==> config.mk <==
export PLATFORM = asap7
export DESIGN_NAME = step_phase_decoder_flat
export DESIGN_NICKNAME = d
export VERILOG_FILES = /design/src/rtl/step_phase_decoder_if.sv /design/src/rtl/step_phase_decoder.sv /design/src/flat_wrapper.sv
export SDC_FILE = /design/constraint.sdc
export NUM_CORES = 1
export LEC_CHECK = 0
export BUFFER_PORTS_ARGS = -buffer_cell BUFx2_ASAP7_75t_R
export CAP_MARGIN = 25
export CORE_AREA = 1 1 18.7 18.9
export CORNER = WC
export DETAILED_ROUTE_END_ITERATION = 10
export DIE_AREA = 0 0 19.7 19.9
export REMOVE_ABC_BUFFERS = 1
export SLEW_MARGIN = 20
export SYNTH_ARGS = -nofsm -noshare
export SYNTH_HDL_FRONTEND = slang
export SYNTH_SLANG_ARGS = --single-unit
==> constraint.sdc <==
# times in ps, capacitances in fF
create_clock -name sys_clk -period 860 [get_ports sys_clk]
set_input_delay 86 -clock sys_clk [delete_from_list [all_inputs] [get_ports sys_clk]]
set_output_delay 86 -clock sys_clk [all_outputs]
set_load 1 [all_outputs]
==> src/rtl/step_phase_decoder_if.sv <==
// Stepper coil-line interface: coil drive pattern and distance clear towards
// the decoder, decoded step/distance status back to the fare logic.
interface step_phase_decoder_if;
    logic [3:0]  step_in;
    logic        clr_dist;
    logic        step_pulse;
    logic        dir;
    logic        phase_err;
    logic        dist_pulse;
    logic [15:0] dist_cnt;
    logic        moving;

    // Drive side (coil driver / fare logic).
    modport master (
        output step_in, clr_dist,
        input  step_pulse, dir, phase_err, dist_pulse, dist_cnt, moving
    );

    // Receiving side (the decoder).
    modport slave (
        input  step_in, clr_dist,
        output step_pulse, dir, phase_err, dist_pulse, dist_cnt, moving
    );
endinterface

==> src/rtl/step_phase_decoder.sv <==
// Half-step stepper phase decoder: synchronizes and glitch-filters the coil
// pattern, decodes the 8-position half-step ring into forward/reverse steps,
// flags illegal codes and jumps, accumulates net forward steps into distance
// units and tracks whether the motor is still moving.
module step_phase_decoder #(
    parameter logic [7:0]  STABLE_CYC     = 8'd4,
    parameter logic [15:0] STEPS_PER_UNIT = 16'd400,
    parameter logic [23:0] TIMEOUT        = 24'd9_999_999
) (
    input  logic                  sys_clk,
    input  logic                  sys_rst_n,
    step_phase_decoder_if.slave   bus
);

    localparam logic [7:0]  STAB_LAST = STABLE_CYC - 8'd1;
    localparam logic [15:0] ACC_LAST  = STEPS_PER_UNIT - 16'd1;

    typedef enum logic [1:0] {
        CLS_IDLE,
        CLS_VALID,
        CLS_ILLEGAL
    } code_cls_e;

    typedef struct packed {
        code_cls_e  cls;
        logic [2:0] idx;
    } code_info_t;

    logic [3:0]  sync_1;
    logic [3:0]  step_s;
    logic [3:0]  cand;
    logic [7:0]  stab_cnt;
    logic [3:0]  acc_code;
    logic        idx_valid;
    logic [2:0]  p_idx;
    logic [15:0] step_acc;
    logic [23:0] tmo_cnt;

    logic        step_pulse_q;
    logic        dir_q;
    logic        phase_err_q;
    logic        dist_pulse_q;
    logic [15:0] dist_cnt_q;
    logic        moving_q;

    code_info_t  cand_info;
    logic        accept;
    logic        seq_check;
    logic        fwd_step;
    logic        rev_step;
    logic        bad_step;
    logic [2:0]  p_next;
    logic [2:0]  p_prev;

    // Two-flop synchronizer for the asynchronous coil lines.
    // NOTE: sequential state uses non-blocking (<=) so every flop samples
    // pre-edge values; blocking here would collapse the two stages into one.
    always_ff @(posedge sys_clk or negedge sys_rst_n) begin
        if (!sys_rst_n) begin
            sync_1 <= 4'b0000;
            step_s <= 4'b0000;
        end else begin
            sync_1 <= bus.step_in;
            step_s <= sync_1;
        end
    end

    // Glitch filter: a code must hold STABLE_CYC cycles before it is accepted.
    always_ff @(posedge sys_clk or negedge sys_rst_n) begin
        if (!sys_rst_n) begin
            cand     <= 4'b0000;
            stab_cnt <= 8'd0;
            acc_code <= 4'b0000;
        end else begin
            if (step_s != cand) begin
                cand     <= step_s;
                stab_cnt <= 8'd0;
            end else if (stab_cnt != STAB_LAST) begin
                stab_cnt <= stab_cnt + 8'd1;
            end
            if (accept) begin
                acc_code <= cand;
            end
        end
    end

    // Map the candidate code onto its half-step ring position.
    // NOTE: give every always_comb output a default first so no path can
    // leave it unassigned and infer a latch.
    always_comb begin
        cand_info.cls = CLS_VALID;
        cand_info.idx = 3'd0;
        case (cand)
            4'b0000: cand_info.cls = CLS_IDLE;
            4'b0001: cand_info.idx = 3'd0;
            4'b0011: cand_info.idx = 3'd1;
            4'b0010: cand_info.idx = 3'd2;
            4'b0110: cand_info.idx = 3'd3;
            4'b0100: cand_info.idx = 3'd4;
            4'b1100: cand_info.idx = 3'd5;
            4'b1000: cand_info.idx = 3'd6;
            4'b1001: cand_info.idx = 3'd7;
            default: cand_info.cls = CLS_ILLEGAL;
        endcase
    end

    // Ring neighbours wrap naturally in 3-bit arithmetic.
    assign p_next    = p_idx + 3'd1;
    assign p_prev    = p_idx - 3'd1;
    assign accept    = (step_s == cand) && (stab_cnt == STAB_LAST) && (cand != acc_code);
    assign seq_check = accept && (cand_info.cls == CLS_VALID) && idx_valid;
    assign fwd_step  = seq_check && (cand_info.idx == p_next);
    assign rev_step  = seq_check && (cand_info.idx == p_prev);
    assign bad_step  = (accept && (cand_info.cls == CLS_ILLEGAL))
                     || (seq_check && !fwd_step && !rev_step);

    // Phase tracking: ring position, direction and step/error pulses.
    always_ff @(posedge sys_clk or negedge sys_rst_n) begin
        if (!sys_rst_n) begin
            idx_valid    <= 1'b0;
            p_idx        <= 3'd0;
            step_pulse_q <= 1'b0;
            phase_err_q  <= 1'b0;
            dir_q        <= 1'b0;
        end else begin
            step_pulse_q <= fwd_step | rev_step;
            phase_err_q  <= bad_step;
            if (fwd_step) begin
                dir_q <= 1'b1;
            end else if (rev_step) begin
                dir_q <= 1'b0;
            end
            // Any accepted valid code becomes the new reference position,
            // including after a jump (resync); idle and illegal drop the lock.
            if (accept) begin
                if (cand_info.cls == CLS_VALID) begin
                    p_idx     <= cand_info.idx;
                    idx_valid <= 1'b1;
                end else begin
                    idx_valid <= 1'b0;
                end
            end
        end
    end

    // Distance accumulation; a clear overrides any step in the same cycle.
    always_ff @(posedge sys_clk or negedge sys_rst_n) begin
        if (!sys_rst_n) begin
            step_acc     <= 16'd0;
            dist_cnt_q   <= 16'd0;
            dist_pulse_q <= 1'b0;
        end else begin
            dist_pulse_q <= 1'b0;
            if (bus.clr_dist) begin
                step_acc   <= 16'd0;
                dist_cnt_q <= 16'd0;
            end else if (fwd_step) begin
                if (step_acc == ACC_LAST) begin
                    step_acc     <= 16'd0;
                    dist_pulse_q <= 1'b1;
                    if (dist_cnt_q != 16'hFFFF) begin
                        dist_cnt_q <= dist_cnt_q + 16'd1;
                    end
                end else begin
                    step_acc <= step_acc + 16'd1;
                end
            end else if (rev_step && (step_acc != 16'd0)) begin
                // Reverse motion only unwinds the partial unit, never dist_cnt.
                step_acc <= step_acc - 16'd1;
            end
        end
    end

    // Motion timeout: moving stays high until TIMEOUT cycles pass without a step.
    always_ff @(posedge sys_clk or negedge sys_rst_n) begin
        if (!sys_rst_n) begin
            moving_q <= 1'b0;
            tmo_cnt  <= 24'd0;
        end else if (fwd_step || rev_step) begin
            moving_q <= 1'b1;
            tmo_cnt  <= 24'd0;
        end else if (moving_q) begin
            if (tmo_cnt == TIMEOUT) begin
                moving_q <= 1'b0;
                tmo_cnt  <= 24'd0;
            end else begin
                tmo_cnt <= tmo_cnt + 24'd1;
            end
        end
    end

    assign bus.step_pulse = step_pulse_q;
    assign bus.dir        = dir_q;
    assign bus.phase_err  = phase_err_q;
    assign bus.dist_pulse = dist_pulse_q;
    assign bus.dist_cnt   = dist_cnt_q;
    assign bus.moving     = moving_q;

endmodule

==> src/flat_wrapper.sv <==
// flat-port wrapper written by rule: the top's interface ports become plain ports
module step_phase_decoder_flat 
#(
    parameter logic [7:0]  STABLE_CYC     = 8'd4,
    parameter logic [15:0] STEPS_PER_UNIT = 16'd400,
    parameter logic [23:0] TIMEOUT        = 24'd9_999_999
)
  (sys_clk, sys_rst_n, bus_step_in, bus_clr_dist, bus_step_pulse, bus_dir, bus_phase_err, bus_dist_pulse, bus_dist_cnt, bus_moving);
  step_phase_decoder_if bus_i ();
  input  logic sys_clk;
  input  logic sys_rst_n;
  input wire logic [$bits(bus_i.step_in)-1:0] bus_step_in;
  input wire logic [$bits(bus_i.clr_dist)-1:0] bus_clr_dist;
  output wire logic [$bits(bus_i.step_pulse)-1:0] bus_step_pulse;
  output wire logic [$bits(bus_i.dir)-1:0] bus_dir;
  output wire logic [$bits(bus_i.phase_err)-1:0] bus_phase_err;
  output wire logic [$bits(bus_i.dist_pulse)-1:0] bus_dist_pulse;
  output wire logic [$bits(bus_i.dist_cnt)-1:0] bus_dist_cnt;
  output wire logic [$bits(bus_i.moving)-1:0] bus_moving;
  assign bus_i.step_in = bus_step_in;
  assign bus_i.clr_dist = bus_clr_dist;
  assign bus_step_pulse = bus_i.step_pulse;
  assign bus_dir = bus_i.dir;
  assign bus_phase_err = bus_i.phase_err;
  assign bus_dist_pulse = bus_i.dist_pulse;
  assign bus_dist_cnt = bus_i.dist_cnt;
  assign bus_moving = bus_i.moving;
  step_phase_decoder #(.STABLE_CYC(STABLE_CYC), .STEPS_PER_UNIT(STEPS_PER_UNIT), .TIMEOUT(TIMEOUT)) u_core (.sys_clk(sys_clk), .sys_rst_n(sys_rst_n), .bus(bus_i));
endmodule
# Word-level counts from Yosys, hierarchy flattened
# Cells that the tools add are included.
[classes]
reduce_logical = 26
bitwise_logic = 1
n_addsub = 7
n_eq_ne = 20
mux = 24
[op_table]
columns = ["cell", "n"]
rows = [
  ["$mux 16", 8],
  ["$mux 24", 3],
  ["$add 16x1->16 const B", 2],
  ["$add 24x1->24 const B", 1],
  ["$eq 24x24->1 const B", 1],
  ["$pmux 3 s7", 1],
  ["$eq 16x9->1 const B", 1],
  ["$mux 8", 2],
  ["$ne 16x16->1 const B", 1],
  ["$reduce_bool 16->1", 1],
  ["$sub 16x1->16 const B", 1],
  ["$eq 4x4->1 const B", 3],
  ["$reduce_bool 2->1", 6],
  ["$logic_and 1x1->1", 10],
  ["$mux 1", 9],
  ["$add 8x1->8 const B", 1],
  ["$eq 4x2->1 const B", 2],
  ["$eq 4x3->1 const B", 2],
  ["$eq 8x2->1 const B", 1],
  ["$ne 4x4->1", 2],
  ["$ne 8x2->1 const B", 1],
  ["$reduce_or 8->1", 1],
  ["$eq 3x3->1", 2],
  ["$eq 4x1->1 const B", 1],
  ["13 further kinds", 15],
]
[word_totals]
out_inout_bits = 21
reg_bits = 89
wordCells = 93

# Depth between registers and ports, before layout
# Gate-level depths: netlist (run 1).
[logic_depth]
depth_word = 11
depth_mapped = 12

# Worst setup path after synthesis (run 1)
# OpenSTA, ideal clock, no wires.
[synth_path]
kind = "reg2reg"
from = "register u_core.tmo_cnt[2]"
to = "register u_core.tmo_cnt[22]"
required_time_ps = 826.1
path_stages_with_launch = 10
path_slack_ps = 130.2
t_arrival_ps = 695.9
path_cell_list = "DFFASRHQNx1 -> OR3x1 -> OR5x1 -> OR5x1 -> OR3x1 -> OR5x1 -> OR4x1 -> OR2x2 -> XOR2x2 -> AND2x2"
[synth_between]
elab_chain_len = 4
word_cells_on_any_way = 5
cone_classes = "add/sub (1); eq/ne (1); mux (3)"
[synth_rtl]
columns = ["item", "line_no", "source"]
rows = [
  ["from (decl)", "step_phase_decoder.sv:37", "logic [23:0] tmo_cnt;"],
  ["from (signal assigned)", "step_phase_decoder.sv:187", "tmo_cnt <= tmo_cnt + 24'd1;"],
  ["$add 24x1->24 / $eq 24x24->1 (equally long branches)", "step_phase_decoder.sv:187, step_phase_decoder.sv:183", ""],
  ["$mux 24 *", "step_phase_decoder.sv:183", "if (tmo_cnt == TIMEOUT) begin"],
  ["$mux 24 *", "step_phase_decoder.sv:182", "end else if (moving_q) begin"],
  ["$mux 24 *", "step_phase_decoder.sv:179", "end else if (fwd_step || rev_step) begin"],
]
# Every way passes the cells marked *; elsewhere a longest branch is shown, timed or not. The select of a mux whose other input is x is not followed.
# A chain may end at the register's enable or synchronous reset.

# Worst setup path in the final report (run 1)
# Ends and elaborated chain as after synthesis.

==> results of run 1 <==
-- cells by family (layout without fill, tap and decap cells) --
logic type / count (synthesis) / in the layout / share of synthesized area, %
flops: 89 / 89 / 43.7
buf+inv: 95 / 117 / 6.71
xor+xnor: 34 / 34 / 7.07
other cells: 1 / 89 / 0.0567
compound gates: 115 / 115 / 16.6
simple gates: 213 / 213 / 25.8
-- worst paths after layout --
kind / startpoint / endpoint / slack [ps] / cells past startpoint
max: u_core.tmo_cnt[2] / u_core.tmo_cnt[22] / 97 / 9
min: bus_step_in[0] / u_core.sync_1[0] / 10 / 2
max reg2reg: u_core.tmo_cnt[2] / u_core.tmo_cnt[22] / 97 / 9
min reg2reg: u_core.sync_1[1] / u_core.step_s[1] / 67 / 1
max in group asynchronous: sys_rst_n / u_core.p_idx[0] / 632 / 2
min in group asynchronous: sys_rst_n / u_core.stab_cnt[6] / 25 / 1
-- sequential cells by signal, summed over array words and instances, names as in the netlist --
signal,flops
u_core.acc_code,4
u_core.bus.dir,1
u_core.bus.dist_cnt,16
u_core.bus.dist_pulse,1
u_core.bus.moving,1
u_core.bus.phase_err,1
u_core.bus.step_pulse,1
u_core.cand,4
u_core.idx_valid,1
u_core.p_idx,3
u_core.stab_cnt,8
u_core.step_acc,16
u_core.step_s,4
u_core.sync_1,4
u_core.tmo_cnt,24
-- where the power goes --
group	leakage, nW	internal, mW	switching (mW)
sequential	170	0.0593	0.00435
clock	32.8	0.0276	0.0343
combinational	727	0.0122	0.0133
total	930	0.0991	0.0520
-- metrics by stage --
stage          power (mW)  cells  utilization [%]
2_1_floorplan      0.0865    601                -
3_3_place_gp       0.0914    766             26.9
3_5_place_dp       0.0916    769             27.1
4_1_cts             0.154    789             27.8
5_1_grt             0.159    789             27.8
6_report            0.152    789             27.8
-- Yosys cell counts, drive strengths merged (10+ instances only) --
master / n
BUF: 34
AOI21: 11
OR3: 28
AND3: 34
AND4: 20
XNOR2: 18
DFFASRHQN: 89
AO21: 32
AND2: 41
NAND2: 26
OR5: 10
OAI21: 16
OA211: 16
OA21: 20
OR4: 10
NOR2: 16
OR2: 17
INV: 61
XOR2: 16
-- cell type report --
type                       count  share of cell area [%]
clock buffer                  12                    1.71
clock inverter                 4                   0.666
inverter                      61                    3.06
multi-input combinational    362                    43.6
sequential                    89                    38.5
tap                          132                    4.40
tie                           89                    4.45
timing repair buffer          40                    3.58
-- routing by layer --
layer | routed length (um) | global-route usage (%)
M2 | 613 | 11.1
M3 | 645 | 8.15
M4 | 71 | 0.978
M5 | 24 | 1.07
M6 | 0 | 0
M7 | 0 | 0
-- critical path, cell delays in order (launching register included) --
cell and delay [ps]:
DFFASRHQNx1 119, OR3x1 72, OR5x1 100, OR5x1 99
OR3x1 59, OR5x1 96, OR4x1 72, OR2x2 43
XOR2x2 49, AND2x2 28
-- placed cells by master (no fill, tap or decap), drive strengths merged --
cell | Yosys | routed
AO32 | 4 | 4
AND2 | 41 | 41
DFFASRHQN | 89 | 89
AO21 | 32 | 32
OR2 | 17 | 17
OA21 | 20 | 20
XOR2 | 16 | 16
AO22 | 5 | 5
OA211 | 16 | 16
AOI211 | 1 | 1
XNOR2 | 18 | 18
AO221 | 1 | 1
NOR2 | 16 | 16
TIEHI | 1 | 89
AOI22 | 1 | 1
OAI22 | 5 | 5
AND4 | 20 | 20
AND5 | 6 | 6
OR3 | 28 | 28
BUF | 34 | 52
INV | 61 | 64
NAND3 | 1 | 1
CKINVDC | 0 | 1
NOR3 | 4 | 4
AND3 | 34 | 34
OAI21 | 16 | 16
NAND2 | 26 | 26
OR5 | 10 | 10
OA31 | 3 | 3
AOI21 | 11 | 11
OR4 | 10 | 10
==> results.sh, run 1 <==
export IMPL_num_rows=66
export IMPL_drtIter0Drc=126
export IMPL_hold_viol_final=0
export IMPL_initial_core_util_pct=24.5
export IMPL_fin_worst_skew_ps=8.16
export IMPL_postCtsSetupRepairBufs=0
export IMPL_root_buffer="BUFx4"
export IMPL_viasPerCell=6.51
export IMPL_min_path_type="in2reg"
export IMPL_syn_avg_cell_area_sq_um=0.141
export IMPL_core_sq_um=315
export IMPL_gp_congestion=0.540
export IMPL_numPortBuffers=27
export IMPL_syn2layout_area_growth_pct=13.5
export IMPL_finalCritPeriodShare_pct=88.7
export IMPL_first_pass_iters=4
export IMPL_synth_seq_cells=89
export IMPL_dpl_cell_area_sq_um=85.2
export IMPL_critical_path_arrival_ps=833
export IMPL_finalWorstSetupSlack_ps=97.3
export IMPL_ctsHoldBuffers=4
export IMPL_grt_max_degree=59
export IMPL_tns_ps=0
export IMPL_clk_pin_slew_worst_paths_ps=42
export IMPL_synth_top_area_share_pct=43.7
export IMPL_fin_area_sq_um=87.6
export IMPL_drc=0
export IMPL_synth_seq_area_share_pct=43.7
export IMPL_slew_violations=0
export IMPL_status="complete, no violations"
export IMPL_leakage_nw=930
export IMPL_cp_required_ps=930
export IMPL_num_vias=5140
export IMPL_rsz0062_at_grt="no"
export IMPL_cts_tree="done"
export IMPL_peakVddDrop_v=0.000652
export IMPL_nNetsFinal=659
export IMPL_pre_cts_ws_ps=103
export IMPL_hold_ws_ps=10.2
export IMPL_num_antenna_cells=0
export IMPL_clk_insertion_delay_late_ps=97
export IMPL_track_usage_pct=4.36
export IMPL_end_kind="register"
export IMPL_dieArea_sq_um=392
export IMPL_clock_sinks=89
export IMPL_synth_flop_cell="DFFASRHQNx1"
export IMPL_worst_slew_pin_slew_ps=217
export IMPL_ys_types=31
export IMPL_crit_path_max_fanout=5
export IMPL_area_sequential_sq_um=33.7
export IMPL_period_needed_ps=763
export IMPL_routed_wl_um=1360
export IMPL_postRouteAntennaNets=0
export IMPL_post_dp_hpwl_um=966
export IMPL_synth_area_top_cells="DFFASRHQNx1, AND2x2, AND3x1"
export IMPL_grt_pass1_vias=4658
export IMPL_async_reset_ff_share_pct=100
export IMPL_crit_type="reg2reg"
export IMPL_io_pin_count=28
export IMPL_clock_path_buffers=2
export IMPL_die_w_um=19.7
export IMPL_routedWlPerCell_um=1.72
export IMPL_n_fill_cell=1391
export IMPL_postCtsResizedCells=0
export IMPL_ys_warn_count=1
export IMPL_drive_gt1_share_pct=28.6
export IMPL_drv_cap=0
export IMPL_critPathLaunchType="register"
export IMPL_slew_headroom_pct=32.3
export IMPL_multiInputGateArea_sq_um=38.2
export IMPL_grt_pass1_wl_um=2260
export IMPL_cts_buffers=9
export IMPL_syn_inst=547
export IMPL_h_tree_depth=3
export IMPL_syn_cell_area_sq_um=77.1
export IMPL_yosysTopAreaCell="DFFASRHQNx1"
export IMPL_die_h_um=19.9
export IMPL_grt_overflow=0
export IMPL_setup_viol=0
export IMPL_max_clock_freq_ghz=1.31
export IMPL_powerDensity_nw_per_um2=1740
(Power assumes the default switching activity.)
==> inputs of run 2 (changes only) <==
MAX_ROUTING_LAYER = M5   (was not set)
==> run 2 against run 1 <==
Effect of this change: wire length is 0.59% higher; flip-flop and latch count unchanged; sequential power about the same; maximum frequency is essentially flat; critical endpoint unchanged; largest cell class unchanged.
==> results.sh, run 2 (synthesis results as in run 1) <==
export IMPL_status="complete, no violations"
export IMPL_grt_max_degree=59
export IMPL_syn2layout_area_growth_pct=13.7
export IMPL_fin_worst_skew_ps=8.24
export IMPL_initial_core_util_pct=24.5
export IMPL_die_w_um=19.7
export IMPL_critPathLaunchType="register"
export IMPL_post_dp_hpwl_um=963
export IMPL_clkPwrFrac_pct=39.2
export IMPL_clk_pin_slew_worst_paths_ps=41
export IMPL_critical_path_arrival_ps=833
export IMPL_leakage_nw=927
export IMPL_n_fill_cell=1407
export IMPL_postCtsSetupRepairBufs=0
export IMPL_regMostFlops="u_core.tmo_cnt"
export IMPL_track_usage_pct=5.66
export IMPL_drc=0
export IMPL_clock_sinks=89
export IMPL_slew_violations=0
export IMPL_postRouteAntennaNets=0
export IMPL_crit_path_max_fanout=5
export IMPL_end_kind="register"
export IMPL_cts_buffers=9
export IMPL_numPortBuffers=27
export IMPL_core_sq_um=315
export IMPL_num_rows=66
export IMPL_nNetsFinal=661
export IMPL_grt_overflow=0
export IMPL_viasPerCell=6.60
export IMPL_num_antenna_cells=0
export IMPL_first_pass_iters=3
export IMPL_largest_register_ffs=24
export IMPL_slew_headroom_pct=28.3
export IMPL_gp_congestion=0.601
export IMPL_switchingPower_mw=0.0537
export IMPL_finalCritPeriodShare_pct=88.6
export IMPL_routedWlPerCell_um=1.72
export IMPL_cts_tree="done"
export IMPL_dpl_cell_area_sq_um=85.1
export IMPL_min_path_type="in2reg"
export IMPL_grt_pass1_vias=4662
export IMPL_period_needed_ps=762
export IMPL_max_clock_freq_ghz=1.31
export IMPL_peakVddDrop_v=0.000714
export IMPL_p_sw_share_pct=36.2
export IMPL_worst_slew_pin_slew_ps=229
export IMPL_rsz0062_at_grt="no"
export IMPL_setup_viol=0
export IMPL_drtIter0Drc=102
export IMPL_die_h_um=19.9
export IMPL_dieArea_sq_um=392
export IMPL_hold_viol_final=0
export IMPL_cp_required_ps=931
export IMPL_postCtsResizedCells=0
export IMPL_layout_common_cells="DFFASRHQNx1, TIEHIx1, INVx1"
export IMPL_p_int_mw=0.0937
export IMPL_io_pin_count=28
export IMPL_drv_cap=0
export IMPL_clk_insertion_delay_late_ps=98
export IMPL_seqPwrFrac_pct=43.0
export IMPL_num_vias=5222
export IMPL_h_tree_depth=3
export IMPL_drive_gt1_share_pct=28.7
export IMPL_routed_wl_um=1360
export IMPL_root_buffer="BUFx4"
export IMPL_powerDensity_nw_per_um2=1690
export IMPL_clock_path_buffers=2
export IMPL_p_comb_share_pct=17.8
export IMPL_crit_type="reg2reg"
export IMPL_grt_pass1_wl_um=2250
export IMPL_fin_area_sq_um=87.7
export IMPL_tns_ps=0
## run 2: metal layers
metal | up-vias | routed length, um | track usage [%]
M7 | - | 0 | -
M6 | 0 | 0 | -
M5 | 0 | 27 | 1.18
M4 | 28 | 64 | 0.928
M3 | 191 | 639 | 8.13
M2 | 2999 | 632 | 11.0
M1 | 2004 | - | -
## run 2: power groups by stage
stage	combinational (mW)	clock, mW	sequential [mW]
floorplan	0.0213	0	0.0652
global placement	0.0257	0	0.0657
detailed placement	0.0259	0	0.0657
CTS	0.0262	0.0599	0.0638
global route	0.0280	0.0630	0.0641
finish	0.0264	0.0581	0.0638
## run 2: final cells by class
| cell class | instances | area, sq um | area share (%) |
|---|---|---|---|
| multi-input combinational | 362 | 38.2 | 43.5 |
| tap | 132 | 3.85 | 4.39 |
| sequential | 89 | 33.7 | 38.5 |
| clock inverter | 6 | 0.991 | 1.13 |
| tie | 89 | 3.89 | 4.44 |
| timing repair buffer | 42 | 3.30 | 3.76 |
| clock buffer | 10 | 1.12 | 1.28 |
| inverter | 61 | 2.67 | 3.04 |
## run 2: repair_timing
item                                   CTS  global route
hold buffers                             4             1
endpoints found under the hold margin    4             1
setup endpoints to repair                0             0
## run 2: final timing paths
kind / start / end / slack (ps) / cells after the start
max: u_core.tmo_cnt[2] / u_core.tmo_cnt[22] / 98 / 9
min: bus_step_in[1] / u_core.sync_1[1] / 10 / 2
max reg2reg: u_core.tmo_cnt[2] / u_core.tmo_cnt[22] / 98 / 9
min reg2reg: u_core.sync_1[1] / u_core.step_s[1] / 61 / 1
max in group asynchronous: sys_rst_n / u_core.p_idx[0] / 627 / 2
min in group asynchronous: sys_rst_n / u_core.sync_1[0] / 20 / 1
## run 2: worst max-delay path, cell delays in order (launching register included)
cell         delay (ps)
DFFASRHQNx1         120
OR3x1                73
OR5x1                99
OR5x1                98
OR3x1                59
OR5x1                94
OR4x1                71
OR2x2                43
XOR2x2               50
AND2x2               28
## run 2: through the flow
stage	power [mW]	util (%)	instances	worst slack [ps]	hold WS (ps)
after global routing	0.155	27.9	791	76.9	0.884
final	0.148	27.9	791	97.7	10.2
after global placement	0.0914	26.9	766	110	67.2
after detailed placement	0.0916	27.0	768	103	68.1
after CTS	0.150	27.8	788	98.0	4.46
after floorplan	0.0865	-	601	128	57.8
